### src/rtl/rv_wb.sv
// -----------------------------------------------------------------------------
// rv_wb : write-back stage (Q104H) of the rv pipeline.
//
// Takes the registered pre-write-back value and the D_MEM read word from the
// memory-access stage, extracts/extends load data, selects the final
// write-back value and commits it to the 32-entry integer register file.
// The register file also serves the two decode-side (Q101H) read ports, which
// see a same-cycle write through a bypass. A retired-instruction counter and a
// sticky misaligned-load flag are kept alongside.
//
// Ports:
//   clk                clock, all state updates on the rising edge
//   rst                synchronous active-low reset
//   valid_Q104H        instruction in Q104H is valid
//   rd_we_Q104H        instruction writes rd
//   rd_addr_Q104H      destination register index
//   sel_ld_Q104H       1: write back load data, 0: pre_wb_data_Q104H
//   ld_funct3_Q104H    RV32I load funct3
//   addr_lsb_Q104H     byte offset of the load address
//   dmem_rdata_Q104H   aligned D_MEM read word
//   pre_wb_data_Q104H  PC+4 / ALU result
//   rs1_addr_Q101H     decode read port 1 address
//   rs2_addr_Q101H     decode read port 2 address
//   rs1_data_Q101H     decode read port 1 data
//   rs2_data_Q101H     decode read port 2 data
//   wb_data_Q104H      final write-back value (combinational)
//   retired_cnt        number of valid instructions retired
//   misaligned_err     sticky misaligned-load flag
// -----------------------------------------------------------------------------
module rv_wb #(
    parameter int NUM_REGS = 32,
    parameter int CNT_W    = 64
) (
    input  logic             clk,
    input  logic             rst,
    input  logic             valid_Q104H,
    input  logic             rd_we_Q104H,
    input  logic [4:0]       rd_addr_Q104H,
    input  logic             sel_ld_Q104H,
    input  logic [2:0]       ld_funct3_Q104H,
    input  logic [1:0]       addr_lsb_Q104H,
    input  logic [31:0]      dmem_rdata_Q104H,
    input  logic [31:0]      pre_wb_data_Q104H,
    input  logic [4:0]       rs1_addr_Q101H,
    input  logic [4:0]       rs2_addr_Q101H,
    output logic [31:0]      rs1_data_Q101H,
    output logic [31:0]      rs2_data_Q101H,
    output logic [31:0]      wb_data_Q104H,
    output logic [CNT_W-1:0] retired_cnt,
    output logic             misaligned_err
);

    localparam logic [2:0] F3_LB  = 3'b000;
    localparam logic [2:0] F3_LH  = 3'b001;
    localparam logic [2:0] F3_LW  = 3'b010;
    localparam logic [2:0] F3_LBU = 3'b100;
    localparam logic [2:0] F3_LHU = 3'b101;

    localparam int NUM_RD_PORTS = 2;

    logic [31:0]      regs_reg [NUM_REGS];
    logic [CNT_W-1:0] retired_cnt_reg;
    logic             misaligned_err_reg;

    logic [7:0]       ld_byte;
    logic [15:0]      ld_half;
    logic [31:0]      ld_data;
    logic             misal;
    logic             we;

    // ------------------------------------------------------------------
    // Load lane extraction and extension
    // ------------------------------------------------------------------
    always_comb begin
        ld_byte = dmem_rdata_Q104H[8*addr_lsb_Q104H +: 8];
        ld_half = addr_lsb_Q104H[1] ? dmem_rdata_Q104H[31:16] : dmem_rdata_Q104H[15:0];
        case (ld_funct3_Q104H)
            F3_LB:   ld_data = {{24{ld_byte[7]}}, ld_byte};
            F3_LBU:  ld_data = {24'd0, ld_byte};
            F3_LH:   ld_data = {{16{ld_half[15]}}, ld_half};
            F3_LHU:  ld_data = {16'd0, ld_half};
            F3_LW:   ld_data = dmem_rdata_Q104H;
            default: ld_data = 32'd0;
        endcase
    end

    // Only defined load types can be misaligned; unknown funct3 just yields 0.
    always_comb begin
        misal = 1'b0;
        if (sel_ld_Q104H && valid_Q104H) begin
            if ((ld_funct3_Q104H == F3_LH || ld_funct3_Q104H == F3_LHU) && addr_lsb_Q104H[0])
                misal = 1'b1;
            else if (ld_funct3_Q104H == F3_LW && addr_lsb_Q104H != 2'b00)
                misal = 1'b1;
        end
    end

    assign wb_data_Q104H = sel_ld_Q104H ? ld_data : pre_wb_data_Q104H;

    // rst gates the write so the bypass also goes quiet while in reset.
    assign we = valid_Q104H && rd_we_Q104H && (rd_addr_Q104H != 5'd0) && !misal && rst;

    // ------------------------------------------------------------------
    // Register file, counter and sticky flag
    // ------------------------------------------------------------------
    always_ff @(posedge clk) begin
        if (!rst) begin
            for (int i = 0; i < NUM_REGS; i++) begin
                regs_reg[i] <= 32'd0;
            end
            retired_cnt_reg    <= '0;
            misaligned_err_reg <= 1'b0;
        end else begin
            if (we) begin
                regs_reg[rd_addr_Q104H] <= wb_data_Q104H;
            end
            if (valid_Q104H) begin
                retired_cnt_reg <= retired_cnt_reg + CNT_W'(1);
            end
            if (misal) begin
                misaligned_err_reg <= 1'b1;
            end
        end
    end

    assign retired_cnt    = retired_cnt_reg;
    assign misaligned_err = misaligned_err_reg;

    // ------------------------------------------------------------------
    // Decode read ports with write-through bypass
    // ------------------------------------------------------------------
    logic [4:0]  rd_port_addr [NUM_RD_PORTS];
    logic [31:0] rd_port_data [NUM_RD_PORTS];

    assign rd_port_addr[0] = rs1_addr_Q101H;
    assign rd_port_addr[1] = rs2_addr_Q101H;

    generate
        for (genvar gi = 0; gi < NUM_RD_PORTS; gi++) begin : g_rd_port
            always_comb begin
                if (rd_port_addr[gi] == 5'd0)
                    rd_port_data[gi] = 32'd0;
                else if (we && rd_port_addr[gi] == rd_addr_Q104H)
                    rd_port_data[gi] = wb_data_Q104H;
                else
                    rd_port_data[gi] = regs_reg[rd_port_addr[gi]];
            end
        end
    endgenerate

    assign rs1_data_Q101H = rd_port_data[0];
    assign rs2_data_Q101H = rd_port_data[1];

endmodule
### config.mk
export PLATFORM = asap7
export DESIGN_NAME = rv_wb
export DESIGN_NICKNAME = d
export VERILOG_FILES = /design/src/rtl/rv_wb.sv
export SDC_FILE = /design/constraint.sdc
export NUM_CORES = 2
export LEC_CHECK = 0
export ABC_CLOCK_PERIOD_IN_PS = 693
export BUFFER_PORTS_ARGS = -buffer_cell BUFx4_ASAP7_75t_R
export CORE_MARGIN = 2.5
export CORE_UTILIZATION = 50
export CORNER = TC
export CTS_BUF_LIST = BUFx16f_ASAP7_75t_R
export DETAILED_ROUTE_END_ITERATION = 8
export HOLD_SLACK_MARGIN = 3.0
export PLACE_DENSITY = 0.69
export SYNTH_ARGS = -nofsm -noshare
export SYNTH_HDL_FRONTEND = slang
export SYNTH_SLANG_ARGS = --single-unit
export TNS_END_PERCENT = 30
### constraint.sdc
# times in ps, capacitances in fF
create_clock -name clk -period 693 [get_ports clk]
set_input_delay 103.95 -clock clk [delete_from_list [all_inputs] [get_ports clk]]
set_output_delay 103.95 -clock clk [all_outputs]
set_load 5 [all_outputs]
==> impl_metrics.tcl <==
set metrics [dict create \
    mapped_cell_area_um2 943 \
    cts_hold_repair.buffers 0 \
    grt_start_max_net_pins 186 \
    post_synth_inst_count 8361 \
    data_arrival_critical_path_ps 605 \
    synthArstFlopShare 0 \
    cap_violations 0 \
    pin_count 250 \
    synth_compound_gate_area_share 0.302 \
    path_buf_inv 3 \
    hold_class "input pin to flip-flop" \
    worstSetupEndpointType "output pin" \
    grt_first_pass_wirelength_mm 45.4 \
    synth-adder-area-share 0 \
    criticalPathCategory "input pin to output pin" \
    slew_at_the_pin_closest_to_its_max_slew_limit_ps 302 \
    cp_cell_sequence "BUFx8, INVx5, AND2x2, OA211x2, OA33x2, AO221x1, OA21x2, BUFx4" \
    final_layout_size_suffix_gt1_frac 0.244 \
    synth_top_cell_by_area "DFFHQNx1_ASAP7_75t_R" \
    power.ir.vdd_worst_uv 3730 \
    num_antenna_cells 0 \
    layout_min_cycle_time_ps 709 \
    sequential_to_total_area_share_from_yosys_stat 0.327 \
    tritoncts_num_sinks 1057 \
    viasPerCell 9.75 \
    post-synth-top-area-fraction 0.327 \
    routed_wl_mm 33.2 \
    dp_hpwl_mm 20.2 \
    fillers 9907 \
    fmax_mhz 1410 \
    timing.final.setup_violations 14 \
    p_leak_nw 945 \
    num_rows 160 \
    design.final.nets 8116 \
    status "finished, violations left" \
    globalRouteTotalUtil 0.160 \
    part_of_the_cycle_the_worst_path_needs 1.02 \
    slew_headroom 0.0567 \
    post_drt_wl_per_cell_um 3.92 \
    ys_seq_elements 1057 \
    timing.hold.ws_ps 52.3 \
    worst_clock_skew_ps 9.34 \
    synth_cell_types 40 \
    critical_path_peak_fanout 81 \
    postCtsSetupRepairBufs 0 \
    first_global_vias 67400 \
    rsz0062_at_grt "false" \
    synthXorXnorAreaFrac 0.00991 \
    clk_latency_ps 101 \
    synth.net_count 8450 \
    max_stage_delay_ps 97 \
    num_vias 82600 \
    power_density_mw_per_mm2 3970 \
    synth_ff_type "DFFHQNx1_ASAP7_75t_R" \
    dominant_combinational_cell_family_by_area_after_synthesis "compound AO/OA/AOI/OAI gates" \
    die-area_mm2 0.00235 \
    worstSetupStartpointType "input pin" \
    detailedPlace.worstSlack_ps 36.8 \
    ys_warn_count 1 \
    cts_tree "done" \
    finalWorstSetupSlack_ps -15.9 \
    antenna_left 0 \
    die_w_um 48.4 \
    timing.critical_path.slowest_stage_cell "AND2x2_ASAP7_75t_R" \
    detail_route.first_pass.iterations 6 \
    timing_hold_violations_final 0 \
    cts_made_buffers 59 \
    cts_max_level 2 \
    postSynthAreaPerCell_um2 0.113 \
    grt_overflow 0 \
    area_delta_synth_final_pct 2.49 \
    violations "setup timing" \
    synthTopCellsByArea "DFFHQNx1_ASAP7_75t_R (33%), AO21x1_ASAP7_75t_R (12%), OA211x2_ASAP7_75t_R (12%)" \
    largest_register_ff_count 992 \
    totalPowerFinal_mw 3.83 \
    drt_drc_violations_left 0 \
    count_of_placed_standard_cells_including_taps 8365 \
    clk_transition_reported_paths_ps 18 \
    synthSimpleGateAreaFrac 0.241 \
    core_area_mm2 0.00187 \
    die_h_um 48.4 \
    cts.root.buffer_cell "BUFx16f_ASAP7_75t_R" \
    critical-path-top-delay-family "compound AO/OA/AOI/OAI gates" \
    finalMaxSlewViolations 0 \
    buffer_levels_on_the_longest_clock_path 3 \
    port_buffers 249 \
    cp.required_ps 589 \
    initialDrtViolationCount 2902 \
    globalplace.congestion 0.628 \
    number_of_standard_cells_in_the_layout_taps_in_and_fillers_out 8477 \
    initial_utilization 0.504 \
]
## path summary, 6_finish.rpt
| check | from | endpoint | slack (ps) | cells after the start |
|---|---|---|---|---|
| setup / recovery | rs1_addr_Q101H[1] | rs1_data_Q101H[31] | -16 | 8 |
| hold / removal | rst | retired_cnt[53] | 52 | 2 |
| setup reg to reg | retired_cnt[12] | retired_cnt[56] | 322 | 6 |
| hold reg to reg | retired_cnt[2] | retired_cnt[3] | 70 | 2 |
## synth_stat cells, drive strengths merged (53+ instances only)
library cell     n
OA21           131
XNOR2           57
AO32            53
NOR2           178
OR4             70
OR3            324
OA211          969
AO21          1318
AND3           947
AND2           113
DFFHQN        1057
INV           1099
NAND2          790
BUF            891
AO221          107
## layout make-up
type / instances / area (um2) / area share
Sequential cell: 1057 / 308 / 0.319
Timing Repair Buffer: 496 / 52.6 / 0.0544
Multi-Input combinational cell: 5314 / 522 / 0.539
Clock inverter: 45 / 3.50 / 0.00362
Inverter: 1099 / 48.4 / 0.0500
Clock buffer: 65 / 20.8 / 0.0216
Tap cell: 401 / 11.7 / 0.0121
## cell families (layout without fill, tap and decap cells)
group	count (synthesis)	after routing
buffers and inverters	1990	1705
AO/OA/AOI/OAI	2718	2718
XOR/XNOR	57	57
flip-flops	1057	1057
AND/OR/NAND/NOR	2539	2539
## cell usage in the layout, fill, tap and decap left out, types with 14 or more instances in the layout
cell	count
AO21x1_ASAP7_75t_R	1318
AO221x1_ASAP7_75t_R	107
AOI21x1_ASAP7_75t_R	23
NAND2x1_ASAP7_75t_R	790
OA33x2_ASAP7_75t_R	16
BUFx3_ASAP7_75t_R	182
OAI22x1_ASAP7_75t_R	21
OA221x2_ASAP7_75t_R	16
OA211x2_ASAP7_75t_R	969
OR5x1_ASAP7_75t_R	44
NOR2x1_ASAP7_75t_R	178
AO32x1_ASAP7_75t_R	53
BUFx4_ASAP7_75t_R	244
AND3x1_ASAP7_75t_R	947
OR2x2_ASAP7_75t_R	37
OAI21x1_ASAP7_75t_R	29
XNOR2x1_ASAP7_75t_R	14
XNOR2x2_ASAP7_75t_R	43
INVx1_ASAP7_75t_R	1095
OR4x1_ASAP7_75t_R	69
DFFHQNx1_ASAP7_75t_R	1057
BUFx16f_ASAP7_75t_R	65
BUFx6f_ASAP7_75t_R	51
INVx2_ASAP7_75t_R	28
NAND3x1_ASAP7_75t_R	24
OR3x1_ASAP7_75t_R	324
AND2x2_ASAP7_75t_R	111
OA21x2_ASAP7_75t_R	131
## what timing repair did
action,4_1_cts,5_1_grt
gates resized for setup,0,1
hold endpoints to repair,0,0
endpoints found under the setup margin,0,8
## through the flow
stage	utilization	area, um2	setup TNS, ps
finish	0.516	967	-105
global route	0.516	967	0
CTS	0.516	966	0
detailed placement	0.503	942	0
global placement	0.503	942	0
floorplan	-	943	0
## per-layer routing
metal	routed length [um]	track usage	vias to the layer above	part of all wire
M6	56	0.0000260	4	0.0017
M4	6050	0.0652	920	0.18
M2	10000	0.350	44500	0.30
M3	15800	0.328	8951	0.48
M5	1300	0.0375	47	0.039
M1	-	-	28200	-
M7	9	0.000354	-	0.00027
## report_power, final
group	internal (mW)	total (mW)	switching (mW)	leakage (nW)
clock	0.668	1.37	0.701	36.8
combinational	0.242	0.644	0.401	677
sequential	1.82	1.82	0.00463	231
total	2.73	3.83	1.11	945
Note: power is estimated with default switching activity, not from simulation.
